$ cat src/rtl/gate_sweep_controller.sv
// gate_sweep_controller: drives every input vector onto a small combinational
// gate datapath. After each vector has had time to settle, it compares the
// datapath output with a reference reduction function. It reports the
// mismatch count, the first failing vector and an overall pass flag.
module gate_sweep_controller #(
  parameter int WIDTH  = 2,  // datapath inputs, 1..8
  parameter int SETTLE = 1,  // cycles between driving a vector and sampling, 1..15
  parameter int FUNC   = 0   // 0=NAND 1=AND 2=OR 3=NOR 4=XOR 5=XNOR, else NAND
) (
  input  logic             clk,
  input  logic             reset,
  input  logic             start,
  input  logic             dut_r,
  output logic [WIDTH-1:0] vec_out,
  output logic             busy,
  output logic             done,
  output logic             pass,
  output logic [WIDTH:0]   err_count,
  output logic [WIDTH-1:0] fail_vec,
  output logic             fail_valid
);

  typedef enum logic [1:0] {
    S_IDLE,
    S_DRIVE,
    S_CHECK,
    S_DONE
  } state_t;

  localparam logic [WIDTH-1:0] VEC_LAST    = '1;
  localparam logic [3:0]       SETTLE_LAST = 4'(SETTLE - 1);
  // The counter saturates at 2^WIDTH. A full sweep can never exceed that value,
  // but saturating keeps the counter from ever wrapping.
  localparam logic [WIDTH:0]   ERR_MAX     = {1'b1, {WIDTH{1'b0}}};

  state_t           state_q, state_d;
  logic [WIDTH-1:0] vec_q, vec_d;
  logic [3:0]       settle_q, settle_d;
  logic             busy_q, busy_d;
  logic             done_q, done_d;
  logic             pass_q, pass_d;
  logic [WIDTH:0]   err_q, err_d;
  logic [WIDTH-1:0] fail_vec_q, fail_vec_d;
  logic             fail_valid_q, fail_valid_d;
  logic             exp_bit;

  // Reference function over the vector currently driven onto the datapath
  always_comb begin
    exp_bit = ~(&vec_q);
    case (FUNC)
      1:       exp_bit = &vec_q;
      2:       exp_bit = |vec_q;
      3:       exp_bit = ~(|vec_q);
      4:       exp_bit = ^vec_q;
      5:       exp_bit = ~(^vec_q);
      default: exp_bit = ~(&vec_q);
    endcase
  end

  // State and result registers; reset discards any partial sweep
  always_ff @(posedge clk) begin
    if (reset) begin
      state_q      <= S_IDLE;
      vec_q        <= '0;
      settle_q     <= '0;
      busy_q       <= 1'b0;
      done_q       <= 1'b0;
      pass_q       <= 1'b0;
      err_q        <= '0;
      fail_vec_q   <= '0;
      fail_valid_q <= 1'b0;
    end else begin
      state_q      <= state_d;
      vec_q        <= vec_d;
      settle_q     <= settle_d;
      busy_q       <= busy_d;
      done_q       <= done_d;
      pass_q       <= pass_d;
      err_q        <= err_d;
      fail_vec_q   <= fail_vec_d;
      fail_valid_q <= fail_valid_d;
    end
  end

  // Next-state logic and result bookkeeping; everything holds unless updated
  always_comb begin
    state_d      = state_q;
    vec_d        = vec_q;
    settle_d     = settle_q;
    done_d       = 1'b0;
    pass_d       = pass_q;
    err_d        = err_q;
    fail_vec_d   = fail_vec_q;
    fail_valid_d = fail_valid_q;
    case (state_q)
      S_IDLE: begin
        if (start) begin
          state_d      = S_DRIVE;
          vec_d        = '0;
          settle_d     = '0;
          err_d        = '0;
          fail_valid_d = 1'b0;
          fail_vec_d   = '0;
          pass_d       = 1'b0;
        end
      end
      S_DRIVE: begin
        settle_d = settle_q + 4'd1;
        if (settle_q == SETTLE_LAST) begin
          state_d = S_CHECK;
        end
      end
      S_CHECK: begin
        if (dut_r != exp_bit) begin
          if (err_q != ERR_MAX) begin
            err_d = err_q + 1'b1;
          end
          if (!fail_valid_q) begin
            fail_vec_d   = vec_q;
            fail_valid_d = 1'b1;
          end
        end
        // The last vector ends the sweep, so vec_out never wraps back to zero
        if (vec_q == VEC_LAST) begin
          state_d = S_DONE;
        end else begin
          vec_d    = vec_q + 1'b1;
          settle_d = '0;
          state_d  = S_DRIVE;
        end
      end
      S_DONE: begin
        // err_q already includes the final CHECK here
        done_d  = 1'b1;
        pass_d  = (err_q == '0);
        state_d = S_IDLE;
      end
      default: state_d = S_IDLE;
    endcase
    busy_d = (state_d == S_DRIVE) || (state_d == S_CHECK);
  end

  assign vec_out    = vec_q;
  assign busy       = busy_q;
  assign done       = done_q;
  assign pass       = pass_q;
  assign err_count  = err_q;
  assign fail_vec   = fail_vec_q;
  assign fail_valid = fail_valid_q;

endmodule
$ cat config.mk
export PLATFORM = asap7
export DESIGN_NAME = gate_sweep_controller
export DESIGN_NICKNAME = d
export VERILOG_FILES = /design/src/rtl/gate_sweep_controller.sv
export SDC_FILE = /design/constraint.sdc
export NUM_CORES = 1
export LEC_CHECK = 0
export BUFFER_PORTS_ARGS = -buffer_cell BUFx2_ASAP7_75t_R
export CORE_MARGIN = 1
export CORE_UTILIZATION = 60
export CORNER = BC
export CTS_BUF_LIST = BUFx4_ASAP7_75t_R BUFx8_ASAP7_75t_R BUFx16f_ASAP7_75t_R
export DETAILED_ROUTE_END_ITERATION = 8
export PLACE_DENSITY_LB_ADDON = 0.3
export SETUP_SLACK_MARGIN = 30.0
export SYNTH_ARGS = -nofsm -noshare
export SYNTH_HDL_FRONTEND = slang
export SYNTH_SLANG_ARGS = --single-unit
$ cat constraint.sdc
# times in ps, capacitances in fF
create_clock -name clk -period 280 [get_ports clk]
set_input_delay 28 -clock clk [delete_from_list [all_inputs] [get_ports clk]]
set_output_delay 28 -clock clk [all_outputs]
set_load 0.5 [all_outputs]
==> flow_metrics.py, run 1 <==
metrics = {
    "status": {
        "status": "finished, final reports clean",
    },
    "cells_and_area": {
        "fin_nets": 124,
        "layout.cell_area.non_filler_um2": 14.9,
        "drive_above_1_share_pct": 37.0,
        "area_growth_pct": 14.2,
        "final_cells": 151,
        "diodes": 0,
    },
    "worst_setup_path": {
        "startpoint_type": "flop",
        "path_class": "flop to flop",
        "worst_ep_required_time_ps": 311,
        "crit_path_max_incr_delay_ps": 71,
        "cpMaxStageDelayCell": "DFFHQNx1",
        "end_kind": "flop",
        "cp.arrival_ps": 225,
        "path_buf_inv": 1,
        "worstPathMaxFanout": 15,
        "path_cells": "INVx1 > OA211x2 > NOR2x2 > XNOR2x2 > AND2x2",
        "cp_top_family": "flip-flops",
    },
    "pwr": {
        "power-per-cell-area_nw_per_um2": 12900,
        "cellLeakagePower_nw": 8.93,
        "ir_drop_mv": 4.71,
    },
    "placed_design": {
        "dp_hpwl_um": 151,
        "dp_cells": 147,
        "placedInstanceArea_um2": 14.5,
        "finalWeightedCongestion": 0.476,
        "io_buffers": 14,
    },
    "grt": {
        "grt_max_degree": 16,
        "grt_use_total_pct": 5.40,
        "grt_first_pass_wirelength_um": 310,
        "grt_pass1_vias": 806,
        "grt-ovfl-total": 0,
    },
    "cts": {
        "post_cts_resized": 0,
        "cts_max_path_buffers": 2,
        "cts_tree": "done",
        "clkSinkCount": 17,
        "ctsHoldBuffers": 0,
        "cts_root_buf": "BUFx4",
        "clk_pin_slew_ps": 15,
        "insertion_delay_ps": 38,
        "post-cts-setup-buffers": 0,
        "htreeDepth": 1,
        "cts_made_buffers": 3,
    },
    "logic_synthesis": {
        "synth_top_area_share_pct": 37.9,
        "synth_fa_ha_area_share_pct": 0,
        "yosys_warnings": 1,
        "synth.net_count": 110,
        "synth_compound_area_share_pct": 24.4,
        "synth_top_cell_by_area": "DFFHQNx1",
        "synth_area_per_cell_um2": 0.123,
        "yosysUniqueCellTypes": 25,
        "synthSimpleGateAreaFrac_pct": 25.5,
        "synth.area.top_cells": "DFFHQNx1, OA21x2, INVx1",
        "synth-main-ff-cell": "DFFHQNx1",
        "syn_area_um2": 13.1,
        "synthCells": 106,
        "ys_ff_latch": 17,
        "yosysMostFrequentCell": "INVx1",
        "synth_common_cells": "INVx1, DFFHQNx1, OA21x2, OR3x1, AOI21x1",
        "seq_area_frac_synth_pct": 37.9,
        "synth_xor_area_share_pct": 1.23,
        "synth_comb_area_leader": "simple AND/OR/NAND/NOR gates",
        "async_reset_ff_share_pct": 0,
    },
    "detailed_routing": {
        "drt-total-wl_um": 191,
        "avgViaCountPerCell": 5.95,
        "post_drt_wl_per_cell_um": 1.26,
        "drt_first_pass_iters": 2,
        "num_vias": 899,
        "route.detailed.drc": 0,
        "drt_iter0_markers": 48,
        "ant_nets": 0,
    },
    "die": {
        "die_h_um": 6.67,
        "die_w_um": 6.67,
        "initial_core_util_pct": 66.0,
        "die_area_um2": 44.5,
        "core_region_area_um2": 19.8,
        "rows": 16,
        "io_pins": 15,
    },
    "sta": {
        "fin_skew_ps": 1.69,
        "tns_ps": 0,
        "rsz0062_at_grt": "no",
        "relSlewSlack_pct": 74.7,
        "hold_viol": 0,
        "setup_viol": 0,
        "fin_crit_sh_pct": 69.0,
        "report.final.slew_viol_count": 0,
        "period_needed_ps": 193,
        "fmax_mhz": 5170,
        "worstMarginPinSlew_ps": 80.9,
    },
    "min_path": {
        "hold_class": "primary input to flop",
    },
    "flow_run": {
        "drv_cap": 0,
    },
}
## stage by stage
stage | setup WS, ps | hold WS (ps) | total power [mW] | utilization, %
floorplan | 112 | 34.5 | 0.130 | -
global placement | 89.1 | 35.4 | 0.133 | 73.2
detailed placement | 84.1 | 35.4 | 0.134 | 73.2
CTS | 89.4 | 9.59 | 0.194 | 75.3
global route | 84.4 | 9.84 | 0.198 | 75.3
finish | 86.7 | 9.31 | 0.193 | 75.3
## kinds of logic (layout without fill, tap and decap cells)
logic type | count (synthesis) | after routing
AOI/OAI and AO/OA | 28 | 28
DFF | 17 | 17
buffers and inverters | 26 | 39
and+or+nand+nor | 34 | 34
xor gates and xnor gates | 1 | 1
## sequential cells by signal, indices dropped and copies added, names as in the netlist
name,count
busy,1
state_q,2
vec_out,2
err_count,3
pass,1
fail_valid,1
settle_q,4
fail_vec,2
done,1
## final timing paths
path	to	startpoint	cells past startpoint	slack, ps
setup / recovery	settle_q[0]	state_q[1]	5	87
hold reg to reg	fail_vec[0]	fail_vec[0]	1	36
setup reg to reg	settle_q[0]	state_q[1]	5	87
hold / removal	fail_valid	reset	2	9
## per-layer routing
layer,global-route usage [%],routed length [um],vias up
M7,0,0,-
M6,0,0,0
M5,2.09,7,0
M4,1.84,20,12
M3,10.7,87,60
M2,11.8,75,450
M1,-,-,377
## worst reg2reg max path, delay by kind of cell (launching register included)
| kind | cells | stage delay [ps] |
|---|---|---|
| simple gates | 2 | 31 |
| xor+xnor | 1 | 25 |
| flops | 1 | 71 |
| buf+inv | 1 | 25 |
| compound gates | 1 | 36 |
## cell usage in the layout (no fill, tap or decap), drive strengths merged
cell type / netlist / final
OA211: 1 / 1
NOR2: 6 / 6
AND3: 4 / 4
AO221: 1 / 1
OAI21: 1 / 1
OAI22: 3 / 3
BUF: 5 / 18
AOI21: 6 / 6
OA21: 13 / 13
NOR3: 2 / 2
AND2: 4 / 4
XNOR2: 1 / 1
OR2: 2 / 2
AOI211: 1 / 1
NAND2: 1 / 1
AO21: 2 / 2
OR3: 11 / 11
INV: 21 / 21
DFFHQN: 17 / 17
OR4: 2 / 2
AND4: 2 / 2
## power by group
group          leakage, nW  internal [mW]  switching (mW)  total [mW]
sequential            2.79         0.0958         0.00565       0.101
clock                0.304         0.0341          0.0280      0.0621
combinational         5.84         0.0142          0.0152      0.0294
## final cells by class
type / count / area, um^2
Clock buffer: 4 / 0.408
Fill cell: 107 / 4.90
Inverter: 21 / 0.919
Multi-Input combinational cell: 63 / 6.69
Sequential cell: 17 / 4.96
Tap cell: 32 / 0.933
Timing Repair Buffer: 14 / 1.02
Power figures use the tool's default switching activity.
==> inputs of run 2 (changes only) <==
--- a/config.mk
+++ b/config.mk
@@ -7,7 +7,7 @@
 export LEC_CHECK = 0
 export BUFFER_PORTS_ARGS = -buffer_cell BUFx2_ASAP7_75t_R
 export CORE_MARGIN = 1
-export CORE_UTILIZATION = 60
+export CORE_UTILIZATION = 55
 export CORNER = BC
 export CTS_BUF_LIST = BUFx4_ASAP7_75t_R BUFx8_ASAP7_75t_R BUFx16f_ASAP7_75t_R
 export DETAILED_ROUTE_END_ITERATION = 8
==> constraint.sdc (replaced) <==
# times in ps, capacitances in fF
create_clock -name clk -period 180 [get_ports clk]
set_input_delay 18 -clock clk [delete_from_list [all_inputs] [get_ports clk]]
set_output_delay 18 -clock clk [all_outputs]
set_load 0.5 [all_outputs]
==> run 2 against run 1 <==
Effect of this change: maximum frequency rose by 20%; cell count is 8.6% higher; count of clock-buffer cells in the layout did not move; critical path depth is the same; power rose by 60%; design area up 7.3%; non-clock buffer count increased by 11; routed wire length increased by 23%; die area rose by 6.3%; register-to-register slack worse by 67 ps; critical endpoint is now err_count[2]; largest cell class unchanged; highest routed layer unchanged.
==> flow_metrics.py, run 2 (same netlist as run 1, synthesis figures left out) <==
metrics = {
    "cts": {
        "clk_pin_slew_ps": 15,
        "cts_made_buffers": 3,
        "htreeDepth": 1,
        "clkSinkCount": 17,
        "cts_tree": "done",
        "insertion_delay_ps": 38,
        "cts_max_path_buffers": 2,
        "cts_root_buf": "BUFx4",
        "ctsHoldBuffers": 0,
    },
    "detailed_routing": {
        "drt_iter0_markers": 7,
        "drt-total-wl_um": 235,
        "top_layer_used": "M5",
        "drt_first_pass_iters": 2,
        "ant_nets": 0,
        "route.m3.wl_um": 117,
        "num_vias": 1003,
        "route.m4.wl_um": 20,
        "avgViaCountPerCell": 6.12,
        "route.detailed.drc": 0,
        "wl_m2_um": 90,
        "post_drt_wl_per_cell_um": 1.43,
    },
    "die": {
        "initial_core_util_pct": 59.3,
        "die_h_um": 6.88,
        "core_region_area_um2": 22.1,
        "die_area_um2": 47.3,
        "io_pins": 15,
        "rows": 17,
        "die_w_um": 6.88,
    },
    "worst_setup_path": {
        "path_class": "flop to flop",
        "crit_top_cell": "OA21x2",
        "startpoint_type": "flop",
        "cpMaxStageDelayCell": "DFFHQNx1",
        "crit_path_max_incr_delay_ps": 45,
        "path_cells": "OA21x2 > OR4x2 > NOR2x2 > AND3x1 > OA21x2",
        "end_kind": "flop",
        "worst_ep_required_time_ps": 212,
        "cp.arrival_ps": 193,
        "worstPathMaxFanout": 5,
    },
    "status": {
        "status": "finished, final reports clean",
    },
    "sta": {
        "report.final.slew_viol_count": 0,
        "period_needed_ps": 160,
        "setup_viol": 0,
        "rsz0062_at_grt": "yes",
        "worstMarginPinSlew_ps": 45.5,
        "fmax_mhz": 6230,
        "fin_skew_ps": 1.63,
        "fin_crit_sh_pct": 89.1,
        "relSlewSlack_pct": 85.8,
        "tns_ps": 0,
        "hold_viol": 0,
    },
    "cells_and_area": {
        "final_common_cell": "INVx1",
        "area_growth_pct": 22.5,
        "fin_nets": 135,
        "largest_reg_flops": 4,
        "drive_above_1_share_pct": 43.1,
        "diodes": 0,
        "layout.cell_area.non_filler_um2": 16.0,
        "final_cell_mix": "INVx1, DFFHQNx1, BUFx2",
        "regMostFlops": "settle_q",
    },
    "placed_design": {
        "placedInstanceArea_um2": 15.0,
        "io_buffers": 14,
        "dp_hpwl_um": 162,
        "finalWeightedCongestion": 0.470,
    },
    "grt": {
        "grt-ovfl-total": 0,
        "grt_use_total_pct": 6.35,
        "grt_pass1_vias": 944,
        "grt_max_degree": 13,
        "grt_first_pass_wirelength_um": 396,
    },
    "pwr": {
        "cellLeakagePower_nw": 10.6,
        "power-per-cell-area_nw_per_um2": 19300,
        "total_power_mw": 0.309,
        "ir_drop_mv": 7.25,
    },
    "flow_run": {
        "drv_cap": 0,
    },
    "min_path": {
        "hold_class": "primary input to flop",
    },
}
## run 2: changes by cell type in the layout (fill, tap and decap cells not counted)
cell / previous run / this run
INVx1: 21 / 20
BUFx3: 0 / 10
INVx2: 0 / 1
BUFx6f: 0 / 1
## run 2: layout make-up
| cell class | instances | area, um^2 |
|---|---|---|
| multi-input cells | 63 | 6.69 |
| fillers | 112 | 6.04 |
| flip-flops and latches | 17 | 4.96 |
| repair buffers | 25 | 2.04 |
| well taps | 34 | 0.991 |
| inverters | 21 | 0.933 |
| clock buffers | 4 | 0.408 |
## run 2: where the power goes
group | leakage, nW | internal (mW) | total (mW) | switching (mW)
logic | 7.48 | 0.0267 | 0.0568 | 0.0301
clock network | 0.304 | 0.0531 | 0.0987 | 0.0456
registers | 2.79 | 0.149 | 0.153 | 0.00446
## run 2: worst paths after layout
path	start	endpoint	slack (ps)	cells past startpoint
hold / removal	reset	err_count[1]	0.4	2
setup reg to reg	vec_out[1]	err_count[2]	20	5
setup / recovery	vec_out[1]	err_count[2]	20	5
hold reg to reg	fail_vec[1]	fail_vec[1]	36	1
## run 2: worst max-delay path, delay by kind of cell (launching register included)
family | cells | cell delay [ps]
and+or+nand+nor | 3 | 70
DFF | 1 | 45
AOI/OAI and AO/OA | 2 | 38
## run 2: metrics by stage
| step | util (%) | cells | setup WS (ps) | hold WS (ps) |
|---|---|---|---|---|
| after floorplan | - | 106 | 12.3 | 26.1 |
| after detailed placement | 68.1 | 154 | 14.1 | 35.5 |
| after global routing | 72.6 | 164 | 17.3 | 0.831 |
| after CTS | 71.9 | 163 | 20.6 | 0.238 |
| after global placement | 68.1 | 154 | 18.4 | 35.5 |
| final | 72.6 | 164 | 19.5 | 0.353 |
## run 2: repair_timing
action | in CTS | in global routing
setup buffers | 5 | 1
gates resized for setup | 0 | 2
pin swaps | 2 | 6
setup endpoints to repair | 8 | 10
## run 2: routing by layer
metal | track usage (%) | up-vias
M5 | 2.45 | 0
M3 | 12.7 | 62
M7 | 0 | -
M2 | 14.1 | 532
M1 | - | 399
M6 | 0 | 0
M4 | 1.54 | 10
==> inputs of run 3 (changes only) <==
--- a/config.mk
+++ b/config.mk
@@ -11,6 +11,7 @@
 export CORNER = BC
 export CTS_BUF_LIST = BUFx4_ASAP7_75t_R BUFx8_ASAP7_75t_R BUFx16f_ASAP7_75t_R
 export DETAILED_ROUTE_END_ITERATION = 8
+export GPL_TIMING_DRIVEN = 0
 export PLACE_DENSITY_LB_ADDON = 0.3
 export SETUP_SLACK_MARGIN = 30.0
 export SYNTH_ARGS = -nofsm -noshare
==> run 3 against run 2 <==
Effect of this change: combinational power grew 1%; via count shrank 6.6%; largest power group unchanged; routed wire length fell by 9.8%; critical endpoint unchanged; clock power fell by 9.1%.
==> flow_metrics.py, run 3 (same netlist as run 1, synthesis figures left out) <==
metrics = {
    "status": {
        "status": "finished, final reports clean",
    },
    "cells_and_area": {
        "area_growth_pct": 22.2,
        "largest_reg_flops": 4,
        "final_common_cell": "INVx1",
        "final_cell_mix": "INVx1, DFFHQNx1, BUFx2",
        "drive_above_1_share_pct": 42.6,
        "regMostFlops": "settle_q",
        "diodes": 0,
        "fin_nets": 134,
        "fillers": 113,
    },
    "detailed_routing": {
        "route.detailed.drc": 0,
        "drt-total-wl_um": 212,
        "drt_first_pass_iters": 2,
        "ant_nets": 0,
        "avgViaCountPerCell": 5.75,
        "num_vias": 937,
        "drt_iter0_markers": 12,
        "post_drt_wl_per_cell_um": 1.30,
    },
    "pwr": {
        "p_comb_share_pct": 19.2,
        "p_clk_share_pct": 29.9,
        "total_power_mw": 0.300,
        "power-per-cell-area_nw_per_um2": 18800,
        "power_switching_share_pct": 27.2,
        "p_switching_mw": 0.0818,
        "ir_drop_mv": 6.30,
        "cellLeakagePower_nw": 10.5,
        "seqPwrFrac_pct": 51.0,
        "internal_power_mw": 0.219,
    },
    "cts": {
        "cts_root_buf": "BUFx4",
        "clkSinkCount": 17,
        "cts_made_buffers": 3,
        "cts_max_path_buffers": 2,
        "cts_tree": "done",
        "insertion_delay_ps": 38,
        "ctsHoldBuffers": 0,
        "clk_pin_slew_ps": 16,
        "htreeDepth": 1,
    },
    "die": {
        "die_w_um": 6.88,
        "die_h_um": 6.88,
        "initial_core_util_pct": 59.3,
        "io_pins": 15,
        "core_region_area_um2": 22.1,
        "rows": 17,
        "die_area_um2": 47.3,
    },
    "sta": {
        "fmax_mhz": 6000,
        "fin_crit_sh_pct": 92.6,
        "relSlewSlack_pct": 87.2,
        "worstMarginPinSlew_ps": 40.9,
        "setup_viol": 0,
        "rsz0062_at_grt": "yes",
        "tns_ps": 0,
        "hold_viol": 0,
        "period_needed_ps": 167,
        "report.final.slew_viol_count": 0,
        "fin_skew_ps": 1.98,
    },
    "grt": {
        "grt_max_degree": 11,
        "grt-ovfl-total": 0,
        "grt_use_total_pct": 5.69,
        "grt_pass1_vias": 885,
        "grt_first_pass_wirelength_um": 357,
    },
    "worst_setup_path": {
        "cpMaxStageDelayCell": "OR4x2",
        "cp_top_family": "simple AND/OR/NAND/NOR gates",
        "worst_ep_required_time_ps": 211,
        "crit_path_max_incr_delay_ps": 40,
        "path_buf_inv": 1,
        "cp.arrival_ps": 198,
        "crit_top_cell": "OA21x2",
        "path_cells": "BUFx6f > OA21x2 > OR4x2 > NOR2x2 > AND3x1 > OA21x2",
        "worstPathMaxFanout": 5,
        "end_kind": "flop",
        "startpoint_type": "flop",
        "path_class": "flop to flop",
    },
    "placed_design": {
        "finalWeightedCongestion": 0.472,
        "dp_hpwl_um": 150,
        "io_buffers": 14,
    },
    "min_path": {
        "hold_class": "primary input to flop",
    },
    "flow_run": {
        "drv_cap": 0,
    },
}
-- run 3: cell types whose count changed in the layout (fill, tap and decap cells not counted) --
cell    delta
INVx2      +1
BUFx2      +2
BUFx3      -5
BUFx4      -1
BUFx6f     +2
-- run 3: worst paths after layout --
path | cells past startpoint | startpoint | endpoint | slack [ps]
max | 6 | vec_out[0] | err_count[2] | 13
max reg2reg | 6 | vec_out[0] | err_count[2] | 13
min | 3 | reset | fail_vec[0] | 0.1
min reg2reg | 1 | fail_vec[1] | fail_vec[1] | 36
-- run 3: layout make-up --
| type | count | area, um^2 | share of cell area [%] |
|---|---|---|---|
| timing repair buffer | 19 | 1.52 | 9.49 |
| buffer | 5 | 0.525 | 3.28 |
| clock buffer | 3 | 0.306 | 1.92 |
| clock inverter | 1 | 0.0583 | 0.365 |
| tap | 34 | 0.991 | 6.20 |
| multi-input combinational | 63 | 6.69 | 41.9 |
| sequential | 17 | 4.96 | 31.0 |
| inverter | 21 | 0.933 | 5.84 |
-- run 3: stage by stage --
stage                     utilization, %  worst slack (ps)  std cells  hold WS (ps)  instance area, um^2
after floorplan                        -              12.3        106          26.1                 13.1
after global placement              68.5              7.69        154          35.4                 15.1
after detailed placement            68.5              5.94        154          35.8                 15.1
after CTS                           71.3              12.5        161      0.000146                 15.7
after global routing                72.4              10.4        163         0.643                 16.0
final                               72.4              13.3        163         0.148                 16.0
-- run 3: repair_timing --
action,4_1_cts,5_1_grt
setup buffers,3,2
gates cloned,0,0
endpoints found under the setup margin,8,11
pin swaps,3,3
gates resized for setup,0,3
-- run 3: worst min-delay path: stages --
cell and delay [ps]:
BUFx2 12, OR3x2 14, OAI22x1 7
-- run 3: power by group through the flow --
| stage | logic [mW] | registers [mW] | clock network, mW |
|---|---|---|---|
| after floorplan | 0.0453 | 0.158 | 0 |
| after global placement | 0.0527 | 0.158 | 0 |
| after CTS | 0.0558 | 0.153 | 0.0905 |
| after detailed placement | 0.0531 | 0.158 | 0 |
| final | 0.0576 | 0.153 | 0.0897 |
| after global routing | 0.0600 | 0.153 | 0.0940 |
-- run 3: metal layers --
| layer | vias to the layer above | part of all wire [%] | GRT usage [%] | wire (um) |
|---|---|---|---|---|
| M2 | 493 | 44 | 12.7 | 93 |
| M7 | - | 0 | 0 | 0 |
| M6 | 0 | 0 | 0 | 0 |
| M4 | 10 | 4.7 | 1.72 | 10 |
| M1 | 397 | - | - | - |
| M3 | 37 | 48 | 11.0 | 102 |
| M5 | 0 | 2.4 | 2.28 | 5 |
